===== config.mk =====
export PLATFORM = asap7
export DESIGN_NAME = ov7670_cfg_sequencer
export DESIGN_NICKNAME = d
export VERILOG_FILES = /design/src/rtl/ov7670_cfg_sequencer.sv
export SDC_FILE = /design/constraint.sdc
export NUM_CORES = 1
export LEC_CHECK = 0
export ABC_CLOCK_PERIOD_IN_PS = 720
export BUFFER_PORTS_ARGS = -buffer_cell BUFx2_ASAP7_75t_R
export CORE_MARGIN = 1
export CORE_UTILIZATION = 60
export CORNER = BC
export DETAILED_ROUTE_END_ITERATION = 10
export GPL_ROUTABILITY_DRIVEN = 0
export PLACE_DENSITY = 0.82
export RECOVER_POWER = 50
export SKIP_CTS_REPAIR_TIMING = 1
export SLEW_MARGIN = 15
export SYNTH_ARGS = -nofsm -noshare
export SYNTH_HDL_FRONTEND = slang
export SYNTH_SLANG_ARGS = --single-unit

===== constraint.sdc =====
# times in ps, capacitances in fF
create_clock -name i_clk -period 720 [get_ports i_clk]
set_clock_uncertainty 10 [all_clocks]
set_input_delay 144 -clock i_clk [delete_from_list [all_inputs] [get_ports i_clk]]
set_output_delay 144 -clock i_clk [all_outputs]
set_load 0.5 [all_outputs]

===== src/rtl/ov7670_cfg_sequencer.sv =====
// OV7670 register-init sequencer feeding an SCCB master.
// Walks a {addr,val} ROM with delay entries, NACK retry and done/error status.
module ov7670_cfg_sequencer #(
  parameter int CLK_FREQ   = 100_000_000,
  parameter int DELAY_MS   = 10,
  parameter int ROM_DEPTH  = 64,
  parameter int MAX_RETRY  = 3,
  parameter int AUTO_START = 1,
  localparam int IW = $clog2(ROM_DEPTH)
) (
  input  logic          i_clk,
  input  logic          i_rstn,
  input  logic          i_cfg_start,
  output logic          o_cfg_busy,
  output logic          o_cfg_done,
  output logic          o_cfg_err,
  output logic [IW-1:0] o_index,
  output logic          o_sccb_start,
  output logic [7:0]    o_sccb_addr,
  output logic [7:0]    o_sccb_din,
  input  logic          i_sccb_ready,
  input  logic          i_sccb_done,
  input  logic          i_sccb_ack
);

  localparam int DELAY_CYCLES = CLK_FREQ / 1000 * DELAY_MS;
  localparam int DC = (DELAY_CYCLES < 1) ? 1 : DELAY_CYCLES;
  localparam int DW = $clog2(DC + 1);
  localparam int RW = $clog2(MAX_RETRY + 2);

  typedef enum logic [3:0] {
    S_IDLE,
    S_FETCH,
    S_ISSUE,
    S_WAIT_ACCEPT,
    S_WAIT_DONE,
    S_WAIT_READY,
    S_DELAY,
    S_DONE,
    S_ERROR
  } state_t;

  state_t          state;
  state_t          nxt;
  logic [IW-1:0]   index;
  logic [RW-1:0]   retry;
  logic [DW-1:0]   dcnt;
  logic [7:0]      addr;
  logic [7:0]      din;
  logic            auto_pend;
  logic [15:0]     rom_q;
  logic            is_end;
  logic            is_delay;
  logic            last_dly;
  logic            retry_max;
  logic            go;

  // 16'hFFFF ends the table, 16'hFFF0 inserts a settle delay
  always_comb begin
    rom_q = 16'hFFFF;
    case (int'(index))
      0:  rom_q = 16'h1280;
      1:  rom_q = 16'hFFF0;
      2:  rom_q = 16'h1204;
      3:  rom_q = 16'h1100;
      4:  rom_q = 16'h0C00;
      5:  rom_q = 16'h3E00;
      6:  rom_q = 16'h8C00;
      7:  rom_q = 16'h0400;
      8:  rom_q = 16'h40D0;
      9:  rom_q = 16'h3A04;
      10: rom_q = 16'h1418;
      11: rom_q = 16'h4FB3;
      12: rom_q = 16'h50B3;
      13: rom_q = 16'h5100;
      14: rom_q = 16'h523D;
      15: rom_q = 16'h53A7;
      16: rom_q = 16'h54E4;
      17: rom_q = 16'h589E;
      18: rom_q = 16'h3DC0;
      19: rom_q = 16'h1714;
      20: rom_q = 16'h1802;
      default: rom_q = 16'hFFFF;
    endcase
  end

  assign is_end    = (rom_q == 16'hFFFF) ||
                     (index == IW'(ROM_DEPTH - 1));
  assign is_delay  = (rom_q == 16'hFFF0);
  assign last_dly  = (dcnt == DW'(DC - 1));
  assign retry_max = (retry == RW'(MAX_RETRY));
  assign go        = i_cfg_start | auto_pend;

  always_ff @(posedge i_clk or negedge i_rstn) begin
    if (!i_rstn) state <= S_IDLE;
    else         state <= nxt;
  end

  always_comb begin
    nxt = state;
    unique case (state)
      S_IDLE, S_DONE, S_ERROR:
        if (go) nxt = S_FETCH;
      S_FETCH:
        if (is_end)        nxt = S_DONE;
        else if (is_delay) nxt = S_DELAY;
        else               nxt = S_ISSUE;
      S_ISSUE:
        if (i_sccb_ready) nxt = S_WAIT_ACCEPT;
      S_WAIT_ACCEPT:
        if (!i_sccb_ready) nxt = S_WAIT_DONE;
      S_WAIT_DONE:
        if (i_sccb_done) begin
          if (i_sccb_ack)     nxt = S_WAIT_READY;
          else if (retry_max) nxt = S_ERROR;
          else                nxt = S_ISSUE;
        end
      S_WAIT_READY:
        if (i_sccb_ready) nxt = S_FETCH;
      S_DELAY:
        if (last_dly) nxt = S_FETCH;
      default: nxt = S_IDLE;
    endcase
  end

  always_ff @(posedge i_clk or negedge i_rstn) begin
    if (!i_rstn) begin
      index     <= '0;
      retry     <= '0;
      dcnt      <= '0;
      addr      <= '0;
      din       <= '0;
      auto_pend <= (AUTO_START != 0);
    end else begin
      auto_pend <= 1'b0;
      case (state)
        S_IDLE, S_DONE, S_ERROR:
          if (go) begin
            index <= '0;
            retry <= '0;
          end
        S_FETCH:
          if (!is_end) begin
            if (is_delay) begin
              dcnt <= '0;
            end else begin
              addr <= rom_q[15:8];
              din  <= rom_q[7:0];
            end
          end
        S_WAIT_DONE:
          if (i_sccb_done) begin
            if (i_sccb_ack) begin
              retry <= '0;
              index <= index + 1'b1;
            end else if (!retry_max) begin
              retry <= retry + 1'b1;
            end
          end
        S_DELAY:
          if (last_dly) index <= index + 1'b1;
          else          dcnt  <= dcnt + 1'b1;
        default: ;
      endcase
    end
  end

  always_comb begin
    o_cfg_busy   = 1'b1;
    o_cfg_done   = 1'b0;
    o_cfg_err    = 1'b0;
    o_sccb_start = 1'b0;
    unique case (state)
      S_IDLE:        o_cfg_busy = 1'b0;
      S_DONE: begin
        o_cfg_busy = 1'b0;
        o_cfg_done = 1'b1;
      end
      S_ERROR: begin
        o_cfg_busy = 1'b0;
        o_cfg_err  = 1'b1;
      end
      S_WAIT_ACCEPT: o_sccb_start = 1'b1;
      default: ;
    endcase
  end

  assign o_index     = index;
  assign o_sccb_addr = addr;
  assign o_sccb_din  = din;

endmodule


==> impl_metrics.toml, run 1 <==
[power_and_ir_drop]
vdd.ir_drop.worst_mv = 2.611
power_per_cell_area_mw_per_mm2 = 8191
totalPowerFinal_uw = 455.5
leakage_nw = 28.49

[critical_path]
critical_path_max_stage_delay_ps = 101
cpMaxStageDelayCell = "DFFASRHQNx1"
critPathBufInv = 2
critPathTopFamily = "flip-flops"
crit_arrival_ps = 234
r2r_start = "o_index[0]"
cp_cell_sequence = "INVx1 -> BUFx2"
crit_required_ps = 566
r2r_setup_slk_ps = 364
crit-reg2reg-capture = "dcnt[17]"
worst-setup-path-type = "reg2out"
cp_max_fo = 24
worst_reg_to_reg_cells = 6
worstSetupStartpointType = "flip-flop"
worstSetupEndpointType = "output pin"
worstSetupStartpoint = "o_index[1]"

[hold_path]
holdCritStartpoint = "o_sccb_din[5]"
hold_end = "o_sccb_din[5]"
timing.hold.worst_path_depth = 1
hp-class = "reg2reg"

[logic_synthesis]
synth_cell_types = 41
synth_seq_area_share_pct = 36.95
synthDominantAreaCellType = "DFFASRHQNx1"
ys_dominant_reg_cell = "DFFASRHQNx1"
netlist_area_um2 = 51.29
synth_most_common_cell = "DFFASRHQNx1"
synth.avg_cell_area_um2 = 0.1312
yosysWarningCount = 1
netlist_top_cells_count = "DFFASRHQNx1 (50), INVx1 (40), AO21x1 (29)"
synth-async-reset-ratio_pct = 100.0
syn-instance-count = 391
ys_top_cells_by_area = "DFFASRHQNx1 (37%), OA211x2 (5.7%), OA21x2 (5.6%)"
synth-seq-cells = 50
synth_largest_type_area_fraction_pct = 36.95

[floorplan]
fp.coreArea_um2 = 81.79
die_area_um2 = 126.5
die-height_um = 11.25
die_x_um = 11.25
initial_core_util_pct = 62.71
design.portCount = 32
floorplan.rows = 33

[final_layout]
area_growth_pct = 8.415
post_route_cells_drive_above_1_share_pct = 29.46
final_cells = 514
antenna_cells_inserted = 0
num-nets-final = 453

[clock_tree]
clk_transition_reported_paths_ps = 35
tritoncts = "built"
cts_made_buffers = 5
clock_path_buffers = 2
cts.root.buffer_cell = "BUFx2"
worst_skew_pair.late_latency_ps = 44
clock_tree.htree_level_count = 2
cts_num_sinks = 50

[route]
detail_route.iter0.violations = 189
drt_wl_total_um = 941
detail_route.drc_violations = 0
detailroute.via_count = 3818
wl_per_cell_um = 1.831
drt_pass1_iterations = 4
antenna_violating_nets_post_route = 0
routed_via_density = 7.428

[sta]
fin_setup_tns_ps = 0
post-route-min-period_ps = 387.6
setup_repair_after_global_routing_missed_its_margin = "false"
relSlewSlack_pct = 47.48
finalCritPeriodShare_pct = 53.83
worst-slew-pin-transition_ps = 168.1
hold_viol = 0
timing.final.setup_violations = 0
count_of_pins_over_their_slew_limit = 0
timing.fmax_mhz = 2580

[global_routing]
globalRouteOverflowTotal = 0
grtUsageTotal_pct = 9.304
first_pass_grt_wire_length_mm = 1.573
grt_start_max_net_pins = 51
grt_pass1_vias = 3366

[place]
dp.cells = 506
detailed_place_hpwl_um = 681.9
numPortBuffers = 31

[flow_run]
max-cap-violations = 0

[outcome]
status = "completed"
-- cell type report --
type | count | area, µm²
Clock inverter | 2 | 0.1895
Sequential cell | 50 | 18.95
Inverter | 43 | 1.939
Multi-Input combinational cell | 265 | 27.51
Tap cell | 66 | 1.925
Tie cell | 51 | 2.231
Fill cell | 493 | 26.19
Timing Repair Buffer | 31 | 2.260
Clock buffer | 6 | 0.5978
-- stage by stage --
stage / setup slack (ps) / hold WS, ps / instance area (µm²) / util [%]
2_1_floorplan: 432.2 / 28.04 / 53.44 / -
3_3_place_gp: 386.1 / 29.25 / 54.89 / 67.11
3_5_place_dp: 378.6 / 29.57 / 54.89 / 67.11
4_1_cts: 339.0 / 30.20 / 55.68 / 68.07
5_1_grt: 328.0 / 31.93 / 55.61 / 67.99
6_report: 332.4 / 30.02 / 55.61 / 67.99
-- worst max path at each step --
stage / end / slack [ps] / cells past startpoint
floorplan: state[0] / 432 / 7
global route: o_index[1] / 328 / 2
detailed placement: dcnt[17] / 379 / 6
global placement: dcnt[17] / 386 / 6
CTS: o_index[1] / 339 / 2
finish: o_index[1] / 332 / 2
-- layer usage --
metal	wire (µm)	up-vias	global-route usage (%)
M2	356	2098	23.65
M6	0	0	0
M5	15	0	1.340
M7	0	-	0
M3	464	262	18.50
M4	104	20	1.904
M1	-	1438	-
-- cells in the final DEF, fill, tap and decap left out, types with 10 or more instances in the layout --
cell,Yosys,routed
INVx1,40,41
NAND2x1,20,21
BUFx2,19,36
AND3x1,16,16
AND2x2,12,12
OA21x2,28,28
NOR2x1,14,14
TIEHIx1,1,50
AO21x1,29,29
OR2x2,12,12
OR4x1,12,12
OR3x1,20,20
AOI21x1,16,16
OAI21x1,18,18
OA211x2,25,25
AND4x1,10,10
DFFASRHQNx1,50,50
-- registers in the layout, summed over array words and instances, names as in the netlist --
signal	count
state	4
o_sccb_addr	8
dcnt	20
retry	3
auto_pend	1
o_index	6
o_sccb_din	8
-- logic make-up (layout without fill, tap and decap cells) --
group,after synthesis,count (layout),share of synthesized area [%]
AO/OA/AOI/OAI,134,134,29.16
buffers and inverters,74,82,9.125
flip-flops,50,50,36.95
AND/OR/NAND/NOR,126,126,23.02
XOR/XNOR,5,5,1.563
other,2,51,0.1706
-- where the power goes --
group	internal (mW)	switching, mW
Sequential	0.118	0.0411
Combinational	0.117	0.122
Clock	0.0214	0.0358
No activity file was read; power rests on OpenSTA's default activity.
==> inputs of run 2 (changes only) <==
ABC_CLOCK_PERIOD_IN_PS = 397   (was 720)
clock period = 397 ps   (was 720 ps; I/O delays follow)
==> run 2 against run 1 <==
Hold slack better by 0.25 ps. Global-route usage up 0.17 points. Via count up 2.9%. Flip-flop and latch count did not move. Die area unchanged. Critical endpoint is now o_index[3]. Largest cell class unchanged.
==> impl_metrics.toml, run 2 (synthesis gave the netlist of run 1 again) <==
[route]
wl_per_cell_um = 1.833
drt_wl_total_um = 955
detailroute.via_count = 3930
routed_via_density = 7.543
detail_route.drc_violations = 0
drt_pass1_iterations = 4
antenna_violating_nets_post_route = 0
detail_route.iter0.violations = 142

[floorplan]
initial_core_util_pct = 62.71
design.portCount = 32
floorplan.rows = 33
fp.coreArea_um2 = 81.79
die-height_um = 11.25
die_x_um = 11.25
die_area_um2 = 126.5

[sta]
timing.fmax_mhz = 3344
hold_viol = 0
worst-slew-pin-transition_ps = 175.8
count_of_pins_over_their_slew_limit = 0
timing.final.setup_violations = 0
setup_repair_after_global_routing_missed_its_margin = "false"
fin_setup_tns_ps = 0
holdWs_ps = 30.27
finalCritPeriodShare_pct = 75.32
post-route-min-period_ps = 299.0
relSlewSlack_pct = 45.07

[final_layout]
final_util_pct = 68.82
num-nets-final = 460
count_of_filler_cells_inserted_in_the_layout = 459
post_route_cells_drive_above_1_share_pct = 30.99
antenna_cells_inserted = 0
mostFrequentLayoutCells = "DFFASRHQNx1 (50), TIEHIx1 (50), INVx1 (40)"
largest_register_ffs = 20
final_design_area_no_fill_um2 = 56.29
largest_register_by_flop_count = "dcnt"
area_growth_pct = 9.751

[clock_tree]
tritoncts = "built"
worst_skew_pair.late_latency_ps = 45
clock_tree.htree_level_count = 2
clock_path_buffers = 2
cts_num_sinks = 50
clk_transition_reported_paths_ps = 36
cts_made_buffers = 5
cts.root.buffer_cell = "BUFx2"

[hold_path]
hp-class = "reg2reg"
holdCritStartpoint = "o_sccb_addr[0]"
timing.hold.worst_path_depth = 1

[power_and_ir_drop]
cell_internal_pwr_uw = 469.5
power_frac_comb_pct = 56.0
power.clock.fraction_pct = 12.5
totalPowerFinal_uw = 839.1
sequentialPowerShare_pct = 31.5
leakage_nw = 29.49
p_sw_uw = 369.6
vdd.ir_drop.worst_mv = 4.066
power_switching_share_pct = 44.04
power_per_cell_area_mw_per_mm2 = 14910

[global_routing]
grt_start_max_net_pins = 51
globalRouteOverflowTotal = 0
grt_pass1_vias = 3382
first_pass_grt_wire_length_mm = 1.588
grtUsageTotal_pct = 9.472

[critical_path]
crit_arrival_ps = 210
worst-setup-path-type = "reg2out"
worstSetupStartpointType = "flip-flop"
crit-reg2reg-capture = "dcnt[19]"
crit_required_ps = 308
worstSetupEndpointType = "output pin"
worstSetupStartpoint = "o_index[3]"
cp_max_fo = 15
r2r_setup_slk_ps = 109
r2r_start = "state[3]"
worst_reg_to_reg_cells = 7
critical_path.endpoint = "o_index[3]"

[place]
instance_area_after_placement_um2 = 55.51
numPortBuffers = 31
detailed_place_hpwl_um = 702.6

[flow_run]
max-cap-violations = 0

[outcome]
status = "completed"
==> run 2: area by class of cell <==
type                    instances  area (µm²)  area share, %
clock buffers                   6      0.5978          1.062
clock inverters                 2      0.1895         0.3367
inverters                      43       1.954          3.471
multi-input cells             265       27.57          48.98
flip-flops and latches         50       18.95          33.67
well taps                      66       1.925          3.419
tie cells                      51       2.231          3.963
repair buffers                 38       2.872          5.102
==> run 2: worst max-delay path: stages (launching register included) <==
cell         delay, ps
DFFASRHQNx1         77
BUFx3               36
INVx1               30
BUFx2               21
==> run 2: routing by layer <==
| metal | wire (µm) | global-route usage [%] |
|---|---|---|
| M7 | 0 | 0 |
| M6 | 0 | 0 |
| M5 | 17 | 1.273 |
| M4 | 118 | 2.518 |
| M3 | 469 | 18.59 |
| M2 | 351 | 23.88 |
==> run 2: worst min-delay path by stage <==
stage	slack, ps	to
finish	30	o_sccb_addr[0]
CTS	30	o_sccb_addr[0]
global placement	29	o_sccb_addr[7]
global route	31	o_sccb_addr[0]
floorplan	28	o_sccb_addr[4]
detailed placement	30	o_sccb_addr[0]
==> run 2: power by group through the flow <==
stage          logic [mW]  clock network (mW)  registers, mW
6_report            0.470               0.105          0.264
5_1_grt             0.492               0.111          0.268
4_1_cts             0.470               0.105          0.264
3_5_place_dp        0.469                   0          0.269
3_3_place_gp        0.464                   0          0.268
2_1_floorplan       0.436                   0          0.252
==> run 2: metrics by stage <==
stage / setup slack [ps] / instances
after floorplan: 154.0 / 440
after global placement: 121.2 / 513
after detailed placement: 116.3 / 513
after CTS: 100.6 / 521
after global routing: 92.44 / 521
final: 97.97 / 521
==> inputs of run 3 (changes only) <==
ABC_CLOCK_PERIOD_IN_PS = 300   (was 397)
clock period = 300 ps   (was 397 ps; I/O delays follow)
==> run 3 against run 2 <==
Non-clock buffer count up 8. First-iteration DRC count is 14% lower. Hold slack worse by 9.2 ps. Core utilization up 0.89 points. Critical path depth is 2 higher. Clock power is 30% higher. Die area stayed put. Sequential share of layout area shrank 0.43 points. Register-to-register slack worse by 78 ps. Global-route usage about the same. Final cell count grew 1.5%. Sequential power is 33% higher. Critical path type unchanged. Critical endpoint is now o_cfg_busy.
==> impl_metrics.toml, run 3 (synthesis gave the netlist of run 1 again) <==
[route]
antenna_violating_nets_post_route = 0
wl_per_cell_um = 1.796
detail_route.drc_violations = 0
routed_via_density = 7.284
detailroute.via_count = 3853
drt_wl_total_um = 950
detail_route.iter0.violations = 122
drt_pass1_iterations = 4

[clock_tree]
clk_transition_reported_paths_ps = 34
cts_num_sinks = 50
worst_skew_pair.late_latency_ps = 43
clock_tree.htree_level_count = 2
tritoncts = "built"
cts.root.buffer_cell = "BUFx2"
cts_made_buffers = 5
clock_path_buffers = 2

[sta]
post-route-min-period_ps = 270.1
timing.final.setup_violations = 0
finalCritPeriodShare_pct = 90.02
fin_setup_tns_ps = 0
count_of_pins_over_their_slew_limit = 0
worst-slew-pin-transition_ps = 135.7
setup_repair_after_global_routing_missed_its_margin = "false"
hold_viol = 0
relSlewSlack_pct = 57.60
timing.fmax_mhz = 3703

[floorplan]
die_x_um = 11.25
floorplan.rows = 33
initial_core_util_pct = 62.71
die-height_um = 11.25
die_area_um2 = 126.5
design.portCount = 32
fp.coreArea_um2 = 81.79

[critical_path]
worstSetupStartpoint = "state[1]"
r2r_start = "state[1]"
worst-setup-path-type = "reg2out"
crit_required_ps = 230
worstSetupStartpointType = "flip-flop"
cp_max_fo = 8
worstSetupEndpointType = "output pin"
crit_arrival_ps = 200

[place]
numPortBuffers = 31
dp.cells = 521
detailed_place_hpwl_um = 710.5

[power_and_ir_drop]
sequentialPowerShare_pct = 31.4
power.clock.fraction_pct = 12.2
vdd.ir_drop.worst_mv = 5.333
p_sw_uw = 485.0
power_frac_comb_pct = 56.5
power_switching_share_pct = 43.45
cell_internal_pwr_uw = 631.2
leakage_nw = 30.57
power_per_cell_area_mw_per_mm2 = 19580

[global_routing]
globalRouteOverflowTotal = 0
grt_start_max_net_pins = 40
grt_pass1_vias = 3419
first_pass_grt_wire_length_mm = 1.588
grtUsageTotal_pct = 9.440

[final_layout]
mostFrequentLayoutCells = "DFFASRHQNx1 (50), TIEHIx1 (50), INVx1 (40)"
largest_register_by_flop_count = "dcnt"
antenna_cells_inserted = 0
post_route_cells_drive_above_1_share_pct = 32.18
area_growth_pct = 11.17
final_cells = 529
num-nets-final = 468
largest_register_ffs = 20
count_of_filler_cells_inserted_in_the_layout = 451

[flow_run]
max-cap-violations = 0

[outcome]
status = "completed"

[hold_path]
hp-class = "in2async"
==> run 3: power by group through the flow <==
stage | clock (mW) | combinational [mW] | sequential [mW]
final | 0.136 | 0.631 | 0.350
after global routing | 0.143 | 0.660 | 0.355
after CTS | 0.137 | 0.630 | 0.350
after detailed placement | 0 | 0.628 | 0.357
after global placement | 0 | 0.622 | 0.355
after floorplan | 0 | 0.577 | 0.334
==> run 3: critical path, cell delays in order, from the launching register on <==
cell         delay, ps
DFFASRHQNx1         68
BUFx3               29
NOR2x1              15
AO31x2              23
INVx4                7
BUFx2               14
==> run 3: through the flow <==
step	total power, mW	hold slack [ps]	instance area [µm²]	utilization, %	setup slack (ps)
finish	1.116	21.02	57.02	69.71	29.95
global route	1.158	25.35	57.02	69.71	24.26
CTS	1.117	26.23	57.04	69.73	32.57
detailed placement	0.9852	29.56	56.26	68.79	37.00
global placement	0.9762	29.35	56.26	68.79	42.90
floorplan	0.9112	24.21	53.44	-	56.98
==> run 3: layer usage <==
layer  share of wire (%)  up-vias  wire, µm  global-route usage (%)
M7                     0        -         0                       0
M6                     0        0         0                       0
M5                   1.8        0        17                   1.374
M4                    11       25       102                   2.324
M3                    50      248       473                   19.22
M2                    38     2112       357                   23.07
M1                     -     1468         -                       -
==> run 3: area by class of cell <==
| class | count | area [µm²] | area share (%) |
|---|---|---|---|
| flip-flops and latches | 50 | 18.95 | 33.24 |
| clock inverters | 1 | 0.1021 | 0.1790 |
| repair buffers | 46 | 3.616 | 6.341 |
| multi-input cells | 265 | 27.57 | 48.35 |
| inverters | 43 | 1.954 | 3.426 |
| well taps | 66 | 1.925 | 3.375 |
| clock buffers | 7 | 0.6707 | 1.176 |
| tie cells | 51 | 2.231 | 3.912 |
==> run 3: worst paths after layout <==
| check | slack [ps] | depth (start not counted) | endpoint |
|---|---|---|---|
| setup / recovery | 30 | 5 | o_cfg_busy |
| hold / removal | 21 | 1 | retry[0] |
| setup reg to reg | 31 | 8 | o_index[4] |
| hold reg to reg | 30 | 1 | o_sccb_addr[7] |
| max in group asynchronous | 185 | 2 | dcnt[8] |
| min in group i_clk | 30 | 1 | o_sccb_addr[7] |
